## src/rtl/uart_rx_fifo_if.sv

```systemverilog
// ============================================================================
//  Module      : uart_rx_fifo_if
//  Description : Receiver-side handshake plus host-side FIFO port of the
//                uart_rx_fifo buffer, bundled as one interface.
//  Revision    : 1.0  initial release
// ============================================================================
`default_nettype none

interface uart_rx_fifo_if #(
  parameter int DEPTH_LOG2 = 4
);
  // receiver side
  logic [7:0]          rx_data;
  logic                rx_ready;
  logic                rx_ready_clear;
  // host side
  logic                rd_en;
  logic [7:0]          rd_data;
  logic                empty;
  logic                full;
  logic [DEPTH_LOG2:0] count;
  logic                overrun;
  logic                overrun_clear;

  // master: receiver model plus host consumer driving the buffer
  modport master (
    output rx_data, rx_ready, rd_en, overrun_clear,
    input  rx_ready_clear, rd_data, empty, full, count, overrun
  );

  // slave: the buffer itself
  modport slave (
    input  rx_data, rx_ready, rd_en, overrun_clear,
    output rx_ready_clear, rd_data, empty, full, count, overrun
  );
endinterface

`default_nettype wire

```

## src/rtl/uart_rx_fifo.sv

```systemverilog
// ============================================================================
//  Module      : uart_rx_fifo
//  Description : Captures each byte flagged by the UART receiver's level-style
//                rx_ready exactly once, requests the flag be cleared, and
//                buffers the bytes in a first-word-fall-through FIFO with a
//                sticky overrun flag.
//  Revision    : 1.0  initial release
// ============================================================================
`default_nettype none

module uart_rx_fifo #(
  parameter int DEPTH_LOG2 = 4
) (
  input  logic            sys_clk,
  input  logic            rst_n,
  uart_rx_fifo_if.slave   bus
);

  localparam int unsigned DEPTH = 1 << DEPTH_LOG2;
  localparam logic [DEPTH_LOG2:0] FULL_COUNT = {1'b1, {DEPTH_LOG2{1'b0}}};

  localparam logic [0:0] S_IDLE  = 1'b0;
  localparam logic [0:0] S_CLEAR = 1'b1;

  logic [0:0]            state;
  logic                  rx_ready_clear;
  logic [DEPTH_LOG2-1:0] wr_ptr;
  logic [DEPTH_LOG2-1:0] rd_ptr;
  logic [DEPTH_LOG2:0]   count;
  logic                  overrun;
  logic [7:0]            mem [DEPTH];

  logic                  is_empty;
  logic                  is_full;
  logic                  capture;
  logic                  pop;
  logic                  push;
  logic                  drop;

  assign is_empty = (count == '0);
  assign is_full  = (count == FULL_COUNT);

  // A capture is only ever taken in IDLE, so one rx_ready assertion gives
  // exactly one push or one overrun no matter how long CLEAR lasts.
  assign capture = (state == S_IDLE) && bus.rx_ready;
  assign pop     = bus.rd_en && !is_empty;
  // A full FIFO still accepts when the head leaves in the same cycle.
  assign push    = capture && (!is_full || pop);
  assign drop    = capture && is_full && !pop;

  // Capture FSM: request the clear on capture, hold it until rx_ready drops.
  always_ff @(posedge sys_clk or negedge rst_n) begin
    if (!rst_n) begin
      state          <= S_IDLE;
      rx_ready_clear <= 1'b0;
    end else begin
      case (state)
        S_IDLE: begin
          if (bus.rx_ready) begin
            rx_ready_clear <= 1'b1;
            state          <= S_CLEAR;
          end
        end
        S_CLEAR: begin
          if (!bus.rx_ready) begin
            rx_ready_clear <= 1'b0;
            state          <= S_IDLE;
          end
        end
        default: begin
          rx_ready_clear <= 1'b0;
          state          <= S_IDLE;
        end
      endcase
    end
  end

  // Storage array write; contents deliberately survive reset.
  always_ff @(posedge sys_clk) begin
    if (push) begin
      mem[wr_ptr] <= bus.rx_data;
    end
  end

  // Pointers and occupancy count; pointers wrap naturally at DEPTH.
  always_ff @(posedge sys_clk or negedge rst_n) begin
    if (!rst_n) begin
      wr_ptr <= '0;
      rd_ptr <= '0;
      count  <= '0;
    end else begin
      if (push) begin
        wr_ptr <= wr_ptr + 1'b1;
      end
      if (pop) begin
        rd_ptr <= rd_ptr + 1'b1;
      end
      if (push && !pop) begin
        count <= count + 1'b1;
      end else if (pop && !push) begin
        count <= count - 1'b1;
      end
    end
  end

  // Sticky overrun; a new drop wins over a simultaneous clear.
  always_ff @(posedge sys_clk or negedge rst_n) begin
    if (!rst_n) begin
      overrun <= 1'b0;
    end else if (drop) begin
      overrun <= 1'b1;
    end else if (bus.overrun_clear) begin
      overrun <= 1'b0;
    end
  end

  assign bus.rx_ready_clear = rx_ready_clear;
  assign bus.rd_data        = mem[rd_ptr];
  assign bus.empty          = is_empty;
  assign bus.full           = is_full;
  assign bus.count          = count;
  assign bus.overrun        = overrun;

endmodule

`default_nettype wire

```

## src/flat_wrapper.sv

```systemverilog
// flat-port wrapper written by rule: the top's interface ports become plain ports
module uart_rx_fifo_flat 
#(
  parameter int DEPTH_LOG2 = 4
)
  (sys_clk, rst_n, bus_rx_data, bus_rx_ready, bus_rd_en, bus_overrun_clear, bus_rx_ready_clear, bus_rd_data, bus_empty, bus_full, bus_count, bus_overrun);
  uart_rx_fifo_if #(.DEPTH_LOG2(DEPTH_LOG2)) bus_i ();
  input  logic sys_clk;
  input  logic rst_n;
  input wire logic [$bits(bus_i.rx_data)-1:0] bus_rx_data;
  input wire logic [$bits(bus_i.rx_ready)-1:0] bus_rx_ready;
  input wire logic [$bits(bus_i.rd_en)-1:0] bus_rd_en;
  input wire logic [$bits(bus_i.overrun_clear)-1:0] bus_overrun_clear;
  output wire logic [$bits(bus_i.rx_ready_clear)-1:0] bus_rx_ready_clear;
  output wire logic [$bits(bus_i.rd_data)-1:0] bus_rd_data;
  output wire logic [$bits(bus_i.empty)-1:0] bus_empty;
  output wire logic [$bits(bus_i.full)-1:0] bus_full;
  output wire logic [$bits(bus_i.count)-1:0] bus_count;
  output wire logic [$bits(bus_i.overrun)-1:0] bus_overrun;
  assign bus_i.rx_data = bus_rx_data;
  assign bus_i.rx_ready = bus_rx_ready;
  assign bus_i.rd_en = bus_rd_en;
  assign bus_i.overrun_clear = bus_overrun_clear;
  assign bus_rx_ready_clear = bus_i.rx_ready_clear;
  assign bus_rd_data = bus_i.rd_data;
  assign bus_empty = bus_i.empty;
  assign bus_full = bus_i.full;
  assign bus_count = bus_i.count;
  assign bus_overrun = bus_i.overrun;
  uart_rx_fifo #(.DEPTH_LOG2(DEPTH_LOG2)) u_core (.sys_clk(sys_clk), .rst_n(rst_n), .bus(bus_i));
endmodule
```

## config.mk

```make
export PLATFORM = asap7
export DESIGN_NAME = uart_rx_fifo_flat
export DESIGN_NICKNAME = d
export VERILOG_FILES = /design/src/rtl/uart_rx_fifo_if.sv /design/src/rtl/uart_rx_fifo.sv /design/src/flat_wrapper.sv
export SDC_FILE = /design/constraint.sdc
export NUM_CORES = 1
export LEC_CHECK = 0
export ABC_AREA = 1
export CAP_MARGIN = 0
export CORE_ASPECT_RATIO = 0.8
export CORE_MARGIN = 2
export CORE_UTILIZATION = 50
export CORNER = BC
export CTS_BUF_LIST = BUFx16f_ASAP7_75t_R
export CTS_CLUSTER_DIAMETER = 30
export DETAILED_ROUTE_END_ITERATION = 12
export DONT_BUFFER_PORTS = 1
export GPL_ROUTABILITY_DRIVEN = 1
export PLACE_DENSITY = 0.73
export SLEW_MARGIN = 25
export SYNTH_ARGS = -nofsm -noshare
export SYNTH_HDL_FRONTEND = slang
export SYNTH_SLANG_ARGS = --single-unit
```

## constraint.sdc

```tcl
# times in ps, capacitances in fF
create_clock -name sys_clk -period 360 [get_ports sys_clk]
set_input_delay 36 -clock sys_clk [delete_from_list [all_inputs] [get_ports sys_clk]]
set_output_delay 36 -clock sys_clk [all_outputs]
set_load 2 [all_outputs]
```

==> impl_metrics.ini, run 1 <==
[synthesis]
synth-async-reset-ratio_pct = 11.1
netlist.area_leader.share_pct = 37.6
ys_seq_elements = 144
synth_adder_area_share_pct = 0.337
netlist_area_um2 = 99.4
synth_simple_gate_area_share_pct = 20.4
post_synth_inst_count = 713
synth_ff_type = DFFHQNx1_ASAP7_75t_R
ys_top_cells_by_area = DFFHQNx1_ASAP7_75t_R 38%, OA21x2_ASAP7_75t_R 18%, NAND2x1_ASAP7_75t_R 12%, DFFASRHQNx1_ASAP7_75t_R 6.1%, AO21x1_ASAP7_75t_R 6.0%
synth_xor_area_share_pct = 1.29
combinational_family_with_the_most_area_after_synthesis = compound AO/OA/AOI/OAI gates
seq_area_frac_synth_pct = 43.7
synthDistinctLibCells = 31
yosysWarnings = 1
most_frequent_cells_after_synthesis = 171 x OA21x2_ASAP7_75t_R, 142 x NAND2x1_ASAP7_75t_R, 128 x DFFHQNx1_ASAP7_75t_R
avgSynthCellArea_um2 = 0.139
area_fraction_in_compound_gates_after_synthesis_pct = 28.9
leading_cell_type_by_number_of_instances_after_synthesis = OA21x2_ASAP7_75t_R
netlist.top_cell.by_area = DFFHQNx1_ASAP7_75t_R

[detailed_routing]
detail_route.drc_violations = 0
detail_route.iter0.violations = 140
detail_route.vias_per_cell = 7.84
drt_pass1_iterations = 4
route.vias.total = 6484
finalWirelength_mm = 1.96
ant_nets = 0
routedWlPerCell_um = 2.37

[sta]
hold_violations = 0
report.final.slew_viol_count = 0
fin_worst_skew_ps = 4.71
slew-limit-headroom_pct = 68.4
final_min_period_over_clock_period_pct = 83.6
final_period_minus_worst_setup_slack_ps = 301
setup-violations-final = 0
hold-worst-slack_ps = 2.21
clock.fmax_ghz = 3.32
tns_ps = 0
grt_setup_unrepaired = no
slew_of_the_pin_with_the_lowest_slew_margin_ps = 101

[floorplanning]
ios = 30
die_area_um2 = 328
effective_utilization_at_floorplan_pct = 51.1
die_h_um = 16.6
floorplan.die.width_um = 19.8
core.rowCount = 46
core_box_area_um2 = 194

[critical_path]
timing_worst_setup_path_type = reg -> reg
timing.reg2reg.setup_slack_ps = 59
critical_path_peak_fanout = 7
critical_path_buf_inv_count = 1
worst_path_max_delay_cell = DFFASRHQNx1_ASAP7_75t_R
cp_slowest_stage_delay_ps = 62
crit_top_cell = AOI21x1_ASAP7_75t_R
critical-path-top-delay-family = compound AO/OA/AOI/OAI gates
cp_data_arrival_time_ps = 332
critPathLaunch = u_core.bus.count[2]
timing.rr.start = u_core.bus.count[2]
critPathRequiredTime_ps = 391
timing.critical_path.cells = NAND2x2 -> NOR2x1 -> AOI21x1 -> INVx1 -> NAND3x1 -> AOI21x1 -> FAx1 -> XOR2x2 -> AO21x1 -> AO22x1
crit_path_start_kind = register
critPathCaptureType = register

[clock_tree]
cts.sink_count = 144
insertion_delay_ps = 47
cts_root_buf = BUFx16f_ASAP7_75t_R
clock_path_buffers = 2
tritoncts.num_buffers = 17
cts-htree-levels = 4
clk_pin_slew_worst_paths_ps = 10
cts-resized-gates = 0
cts_setup_buffers = 0
hold_buffers = 14
tritoncts = done

[place]
placed_cells = 782
numPortBuffers = 0
place.detailed.hpwl_mm = 1.22
gpl_congestion = 0.577
placed_area_um2 = 99.1

[hold_path]
hold_path_startpoint = bus_rx_ready
min_path_type = in -> reg

[final_layout]
filler_cell_count = 935
final_layout_size_suffix_gt1_share_pct = 37.0
stdcell_area_um2 = 108
flow.area_growth_from_synthesis_pct = 8.29
post_layout_nonfiller_instances = 827
n_antenna_cell = 0
nNetsFinal = 737

[job]
maxCapViolCount = 0

[global_routing]
grt_overflow = 0
grtUsageTotal_pct = 7.22
global_route_wire_length_before_repair_mm = 3.04
grt_max_degree = 35
vias_in_the_first_global_route = 5746

[pwr]
powerDensity_nw_per_um2 = 34000
total_leakage_power_nw = 65.1
max-vdd-ir-drop_v = 0.00905

[outcome]
run_status = finished clean
## cell type report
cell class	instances	area [um^2]	area share, %
Multi-Input combinational cell	499	50.6	47.0
Sequential cell	144	43.4	40.3
Clock buffer	21	6.74	6.26
Tap cell	92	2.68	2.49
Timing Repair Buffer	21	1.63	1.52
Inverter	24	1.05	0.975
Clock inverter	10	0.816	0.759
Tie cell	16	0.700	0.650
## report_power, final
part	switching, W	leakage, nW	internal (W)
Combinational	0.000688	38.3	0.000798
Sequential	0.000231	19.4	0.00110
Clock	0.000293	7.44	0.000544
## layer usage
| layer | routed length (um) | share of wire [%] | GRT usage (%) |
|---|---|---|---|
| M2 | 774 | 39 | 18.0 |
| M3 | 907 | 46 | 13.4 |
| M7 | 0 | 0 | 0 |
| M4 | 238 | 12 | 2.36 |
| M5 | 39 | 2.0 | 1.53 |
| M6 | 0 | 0 | 0 |
## registers in the layout (all words and copies together), names as in the netlist
register,cells
u_core.bus.count,5
u_core.bus.overrun,1
u_core.bus.rx_ready_clear,1
u_core.mem,128
u_core.rd_ptr,4
u_core.state,1
u_core.wr_ptr,4
## path summary, 6_finish.rpt
path / to / cells past startpoint
worst min-delay path: u_core.state / 2
min in group asynchronous: u_core.wr_ptr[3] / 2
worst min register to register: u_core.mem[6][1] / 2
worst max-delay path: u_core.bus.count[3] / 10
worst max register to register: u_core.bus.count[3] / 10
max in group asynchronous: u_core.wr_ptr[0] / 2
## metrics by stage
stage	worst slack (ps)	utilization [%]	power [W]
2_1_floorplan	79.2	-	0.00269
3_3_place_gp	69.1	50.9	0.00280
3_5_place_dp	63.6	50.9	0.00281
4_1_cts	60.3	55.3	0.00366
5_1_grt	48.0	55.3	0.00376
6_report	59.2	55.3	0.00366
## cells by family (layout without fill, tap and decap cells)
family | after synthesis | in the layout
buffers and inverters | 69 | 76
XOR/XNOR | 8 | 8
flip-flops | 144 | 144
other | 1 | 16
adder cells (fa/ha/maj) | 2 | 2
AND/OR/NAND/NOR | 208 | 208
AO/OA/AOI/OAI | 281 | 281
## cell usage in the layout, fill, tap and decap left out, types with 16 or more instances in the layout
cell                     synthesis  layout
NAND2x2_ASAP7_75t_R             19      19
BUFx16f_ASAP7_75t_R              0      21
NOR2x1_ASAP7_75t_R              25      25
TIEHIx1_ASAP7_75t_R              1      16
NAND2x1_ASAP7_75t_R            142     142
AO21x1_ASAP7_75t_R              68      68
OA21x2_ASAP7_75t_R             171     171
DFFHQNx1_ASAP7_75t_R           128     128
DFFASRHQNx1_ASAP7_75t_R         16      16
INVx1_ASAP7_75t_R               24      24
(Power assumes the default switching activity.)
==> inputs of run 2 (changes only) <==
--- a/config.mk
+++ b/config.mk
@@ -5,7 +5,7 @@
 export SDC_FILE = /design/constraint.sdc
 export NUM_CORES = 1
 export LEC_CHECK = 0
-export ABC_AREA = 1
+export ABC_AREA = 0
 export CAP_MARGIN = 0
 export CORE_ASPECT_RATIO = 0.8
 export CORE_MARGIN = 2
==> constraint.sdc (replaced) <==
# times in ps, capacitances in fF
create_clock -name sys_clk -period 310 [get_ports sys_clk]
set_input_delay 31 -clock sys_clk [delete_from_list [all_inputs] [get_ports sys_clk]]
set_output_delay 31 -clock sys_clk [all_outputs]
set_load 2 [all_outputs]
==> run 2 against run 1 <==
Total power is 15% higher. Global-route usage decreased by 0.14 points. Highest routed layer unchanged. Synthesized area increased by 1.8%. First-iteration DRC count rose by 5.0%. Cell count is 3.0% higher. Sequential share of layout area up 0.11 points. Combinational power increased by 11%. Register-to-register slack worse by 18 ps.
==> impl_metrics.ini, run 2 <==
[synthesis]
post_synth_inst_count = 752
ys_seq_elements = 144
synthDistinctLibCells = 36
ys_top_cells_by_area = DFFHQNx1_ASAP7_75t_R 37%, AO21x1_ASAP7_75t_R 11%, NAND2x1_ASAP7_75t_R 7.4%, OA21x2_ASAP7_75t_R 7.0%, DFFASRHQNx1_ASAP7_75t_R 6.0%
yosysWarnings = 1
avgSynthCellArea_um2 = 0.134
netlist.area_leader.share_pct = 36.9
synth-async-reset-ratio_pct = 11.1
most_frequent_cells_after_synthesis = 130 x AO21x1_ASAP7_75t_R, 128 x DFFHQNx1_ASAP7_75t_R, 85 x NAND2x1_ASAP7_75t_R
netlist_area_um2 = 101
netlist.top_cell.by_area = DFFHQNx1_ASAP7_75t_R
leading_cell_type_by_number_of_instances_after_synthesis = AO21x1_ASAP7_75t_R
synth_ff_type = DFFHQNx1_ASAP7_75t_R
seq_area_frac_synth_pct = 42.9

[pwr]
max-vdd-ir-drop_v = 0.0118
powerDensity_nw_per_um2 = 39300
total_leakage_power_nw = 66.3

[critical_path]
timing_worst_setup_path_type = reg -> out
crit_path_end = bus_rd_data[0]
timing.rr.start = u_core.bus.count[0]
critPathLaunch = u_core.rd_ptr[1]
timing.reg2reg.setup_slack_ps = 41
worstRegToRegCells = 8
critPathCaptureType = output pin
worst_r2r_endpoint = u_core.bus.count[3]
cp_data_arrival_time_ps = 244
critPathRequiredTime_ps = 279
crit_path_start_kind = register
critical_path_peak_fanout = 15

[place]
place.detailed.hpwl_mm = 1.24
numPortBuffers = 0
gpl_congestion = 0.558
dp_worst_setup_slack_ps = 44.6

[clock_tree]
cts-resized-gates = 0
cts.sink_count = 144
insertion_delay_ps = 49
cts_setup_buffers = 0
tritoncts.num_buffers = 17
tritoncts = done
cts_root_buf = BUFx16f_ASAP7_75t_R
cts-htree-levels = 4
clk_pin_slew_worst_paths_ps = 11
clock_path_buffers = 2

[final_layout]
mostFrequentLayoutCell = AO21x1_ASAP7_75t_R
flow.area_growth_from_synthesis_pct = 6.13
n_antenna_cell = 0
final_layout_size_suffix_gt1_share_pct = 33.4
largest_register_ff_count = 128
layout_top_registers = u_core.mem: 128 flops, u_core.bus.count: 5 flops
regMostFlops = u_core.mem
final_cell_mix = 130 x AO21x1_ASAP7_75t_R, 128 x DFFHQNx1_ASAP7_75t_R, 85 x NAND2x1_ASAP7_75t_R, 69 x OA21x2_ASAP7_75t_R, 65 x NOR2x1_ASAP7_75t_R
nNetsFinal = 761
filler_cell_count = 924

[detailed_routing]
detail_route.vias_per_cell = 7.65
routedWlPerCell_um = 2.26
drt_pass1_iterations = 4
detail_route.iter0.violations = 147
detail_route.drc_violations = 0
finalWirelength_mm = 1.92
ant_nets = 0
route.vias.total = 6519

[global_routing]
grt_max_degree = 46
vias_in_the_first_global_route = 5785
global_route_wire_length_before_repair_mm = 3.04
grtUsageTotal_pct = 7.08
grt_overflow = 0

[sta]
setup_ws_ps = 35.3
setup-violations-final = 0
fin_worst_skew_ps = 7.29
report.final.slew_viol_count = 0
tns_ps = 0
final_min_period_over_clock_period_pct = 88.6
final_period_minus_worst_setup_slack_ps = 275
slew_of_the_pin_with_the_lowest_slew_margin_ps = 123
grt_setup_unrepaired = no
hold_violations = 0
clock.fmax_ghz = 3.64
slew-limit-headroom_pct = 61.7

[floorplanning]
core_box_area_um2 = 197
die_h_um = 16.7
core.rowCount = 46
ios = 30
die_area_um2 = 333
effective_utilization_at_floorplan_pct = 51.5
floorplan.die.width_um = 19.9

[outcome]
run_status = finished clean

[hold_path]
min_path_type = in -> async

[job]
maxCapViolCount = 0
run 2: cell type report:
type | count | area [um^2] | share of cell area, %
repair buffers | 26 | 1.98 | 1.85
multi-input cells | 516 | 49.7 | 46.3
flip-flops and latches | 144 | 43.4 | 40.4
clock inverters | 12 | 1.33 | 1.24
well taps | 92 | 2.68 | 2.50
inverters | 26 | 1.14 | 1.06
tie cells | 16 | 0.700 | 0.652
clock buffers | 20 | 6.42 | 5.98
run 2: per-layer routing:
metal | track usage, % | wire length [um] | up-vias
M5 | 1.72 | 40 | 0
M7 | 0 | 0 | -
M6 | 0 | 0 | 0
M3 | 13.3 | 908 | 425
M4 | 2.66 | 226 | 58
M2 | 16.8 | 749 | 3545
M1 | - | - | 2491
run 2: worst min-delay path by stage:
| stage | start | to | slack (ps) | depth (start not counted) |
|---|---|---|---|---|
| 6_report | rst_n | u_core.bus.rx_ready_clear | 4 | 3 |
| 5_1_grt | rst_n | u_core.bus.rx_ready_clear | 2 | 3 |
| 4_1_cts | bus_rd_en | u_core.bus.count[4] | 0.4 | 3 |
| 3_5_place_dp | rst_n | u_core.bus.count[4] | 15 | 0 |
| 3_3_place_gp | rst_n | u_core.bus.count[0] | 15 | 0 |
| 2_1_floorplan | rst_n | u_core.bus.count[0] | 14 | 0 |
run 2: cell families (layout without fill, tap and decap cells):
logic type / after synthesis / after routing / synth area share [%]
and+or+nand+nor: 255 / 255 / 22.5
AOI/OAI and AO/OA: 248 / 248 / 24.6
DFF: 144 / 144 / 42.9
buffers and inverters: 91 / 84 / 7.91
xor gates and xnor gates: 9 / 9 / 1.44
adders and majority gates: 4 / 4 / 0.591
other: 1 / 16 / 0.0432
run 2: metrics by stage:
step | utilization, % | total power, W | instance area [um^2] | hold WS, ps | cells
floorplan | - | 0.00313 | 102 | 14.1 | 767
global placement | 49.9 | 0.00321 | 98.1 | 14.7 | 800
detailed placement | 49.9 | 0.00323 | 98.1 | 14.7 | 800
CTS | 54.6 | 0.00422 | 107 | 0.376 | 851
global route | 54.6 | 0.00433 | 107 | 2.31 | 852
finish | 54.6 | 0.00421 | 107 | 3.65 | 852
run 2: worst max-delay path: stages, from the launching register on:
cell and delay [ps]:
DFFASRHQNx1_ASAP7_75t_R 64, BUFx3_ASAP7_75t_R 31, OR2x2_ASAP7_75t_R 34, OA22x2_ASAP7_75t_R 29
AO21x1_ASAP7_75t_R 17, NAND2x1_ASAP7_75t_R 15
run 2: power breakdown:
part           total (W)  switching (W)  internal (W)
Combinational    0.00166       0.000718      0.000943
Clock           0.000971       0.000358      0.000613
Sequential       0.00158       0.000271       0.00131
run 2: what timing repair did:
action                                 CTS  global route
setup endpoints to repair                0             0
endpoints found under the hold margin  146             1
hold buffers                            19             1
==> inputs of run 3 (changes only) <==
--- a/config.mk
+++ b/config.mk
@@ -17,6 +17,7 @@
 export DONT_BUFFER_PORTS = 1
 export GPL_ROUTABILITY_DRIVEN = 1
 export PLACE_DENSITY = 0.73
+export REMOVE_ABC_BUFFERS = 1
 export SLEW_MARGIN = 25
 export SYNTH_ARGS = -nofsm -noshare
 export SYNTH_HDL_FRONTEND = slang
==> run 3 against run 2 <==
Total power fell by 2.9%. Flip-flop and latch count is the same. Worst hold slack lost 3.1 ps. Worst setup slack lost 31 ps.
==> impl_metrics.ini, run 3 (synthesis gave the netlist of run 2 again) <==
[outcome]
run_status = finished clean

[place]
placed_cells = 800
gpl_congestion = 0.572
dp_worst_setup_slack_ps = 46.0
numPortBuffers = 0
place.detailed.hpwl_mm = 1.23
placed_area_um2 = 98.2

[clock_tree]
clk_pin_slew_worst_paths_ps = 11
cts_root_buf = BUFx16f_ASAP7_75t_R
tritoncts.num_buffers = 17
cts-htree-levels = 4
insertion_delay_ps = 50
clock_path_buffers = 2
cts.sink_count = 144
tritoncts = done
cts_setup_buffers = 0

[sta]
grt_setup_unrepaired = no
hold_violations = 0
setup_ws_ps = 4.08
final_min_period_over_clock_period_pct = 98.7
final_period_minus_worst_setup_slack_ps = 306
fin_worst_skew_ps = 9.45
hold-worst-slack_ps = 0.556
slew-limit-headroom_pct = 60.6
report.final.slew_viol_count = 0
setup-violations-final = 0
slew_of_the_pin_with_the_lowest_slew_margin_ps = 126
clock.fmax_ghz = 3.27

[critical_path]
worst_path_max_delay_cell = DFFASRHQNx1_ASAP7_75t_R
critical_path_buf_inv_count = 3
critPathRequiredTime_ps = 279
timing_worst_setup_path_type = reg -> out
crit_top_cell = AO21x1_ASAP7_75t_R
cp_slowest_stage_delay_ps = 44
cp_data_arrival_time_ps = 275
critical_path_peak_fanout = 44
timing.rr.start = u_core.bus.count[0]
critical-path-top-delay-family = buffers and inverters
crit_path_start_kind = register
timing.critical_path.cells = BUFx6f -> INVx1 -> BUFx4 -> AO21x1 -> OA22x2 -> AO21x1 -> NAND2x1
critPathCaptureType = output pin
critPathLaunch = u_core.rd_ptr[0]

[pwr]
max-vdd-ir-drop_v = 0.0118
total_leakage_power_nw = 65.1
powerDensity_nw_per_um2 = 38600

[detailed_routing]
route.vias.total = 6647
detail_route.iter0.violations = 162
total_length_of_routed_m4_wires_um = 190
routedWlPerCell_um = 2.35
drt_pass1_iterations = 3
detail_route.vias_per_cell = 7.81
ant_nets = 0
detail_route.drc_violations = 0
finalWirelength_mm = 2.00
wl_m2_um = 817
routed_m3_length_um = 962

[floorplanning]
floorplan.die.width_um = 19.9
ios = 30
effective_utilization_at_floorplan_pct = 51.5
die_area_um2 = 333
core_box_area_um2 = 197
die_h_um = 16.7
core.rowCount = 46

[final_layout]
final_cell_mix = 130 x AO21x1_ASAP7_75t_R, 128 x DFFHQNx1_ASAP7_75t_R, 85 x NAND2x1_ASAP7_75t_R, 69 x OA21x2_ASAP7_75t_R, 65 x NOR2x1_ASAP7_75t_R
stdcell_area_um2 = 106
n_antenna_cell = 0
final_layout_size_suffix_gt1_share_pct = 32.5
post_layout_nonfiller_instances = 851
nNetsFinal = 760
layout_top_registers = u_core.mem: 128 flops, u_core.bus.count: 5 flops
mostFrequentLayoutCell = AO21x1_ASAP7_75t_R
filler_cell_count = 980
flow.area_growth_from_synthesis_pct = 4.80
largest_register_ff_count = 128
regMostFlops = u_core.mem

[global_routing]
grtUsageTotal_pct = 7.25
grt_overflow = 0
global_route_wire_length_before_repair_mm = 3.10
grt_max_degree = 45
vias_in_the_first_global_route = 5945

[job]
maxCapViolCount = 0

[hold_path]
hold_path_startpoint = bus_rd_en
min_path_type = in -> reg
-- run 3: changes by cell type in the layout (fill, tap and decap cells not counted) --
cell,before,now
CKINVDCx5p33_ASAP7_75t_R,1,0
INVx5_ASAP7_75t_R,6,2
BUFx6f_ASAP7_75t_R,0,1
INVx6_ASAP7_75t_R,1,0
BUFx16f_ASAP7_75t_R,20,17
BUFx3_ASAP7_75t_R,6,4
BUFx2_ASAP7_75t_R,20,19
BUFx4_ASAP7_75t_R,0,1
INVx2_ASAP7_75t_R,1,2
INVx1_ASAP7_75t_R,26,32
INVx3_ASAP7_75t_R,3,5
-- run 3: power by group --
| group | leakage (nW) | switching (W) | internal, W | total [W] |
|---|---|---|---|---|
| logic | 39.0 | 0.000722 | 0.000947 | 0.00167 |
| clock network | 6.12 | 0.000323 | 0.000518 | 0.000841 |
| registers | 20.0 | 0.000270 | 0.00131 | 0.00158 |
-- run 3: worst register-to-register path: stages, from the launching register on --
cell	delay [ps]
DFFASRHQNx1_ASAP7_75t_R	57
AND4x2_ASAP7_75t_R	41
AO21x2_ASAP7_75t_R	30
AND3x1_ASAP7_75t_R	35
MAJx2_ASAP7_75t_R	24
FAx1_ASAP7_75t_R	17
AND4x1_ASAP7_75t_R	16
AO21x1_ASAP7_75t_R	17
XNOR2x2_ASAP7_75t_R	20
-- run 3: metal layers --
layer	part of all wire [%]	GRT usage (%)	vias up
M1	-	-	2490
M2	41	17.4	3707
M3	48	14.1	400
M4	9.5	2.46	50
M5	1.6	1.27	0
M6	0	0	0
M7	0	0	-
-- run 3: path summary, 6_finish.rpt --
kind,slack [ps],cells after the start,to
setup / recovery,4,7,bus_rd_data[1]
hold / removal,0.6,3,u_core.bus.count[4]
setup reg to reg,37,8,u_core.bus.count[3]
hold reg to reg,37,1,u_core.mem[2][6]
max in group asynchronous,262,4,u_core.rd_ptr[0]
min in group asynchronous,4,3,u_core.bus.count[4]
-- run 3: cell type report --
cell class	instances	area [um^2]	share of cell area (%)
clock buffers	17	5.45	5.14
repair buffers	25	1.98	1.87
clock inverters	15	0.948	0.894
well taps	92	2.68	2.53
multi-input cells	516	49.7	46.9
inverters	26	1.14	1.07
flip-flops and latches	144	43.4	40.9
tie cells	16	0.700	0.660
-- run 3: what timing repair did --
item / 4_1_cts / 5_1_grt
hold buffers: 19 / 0
hold endpoints to repair: 146 / 0
endpoints found under the setup margin: 0 / 1
gates resized for setup: 0 / 1
-- run 3: through the flow --
step / utilization, % / setup TNS, ps / total power (W)
3_3_place_gp: 50.0 / 0 / 0.00322
4_1_cts: 53.9 / 0 / 0.00409
5_1_grt: 53.9 / 0 / 0.00421
3_5_place_dp: 50.0 / 0 / 0.00324
2_1_floorplan: - / -1102 / 0.00305
6_report: 53.9 / 0 / 0.00409
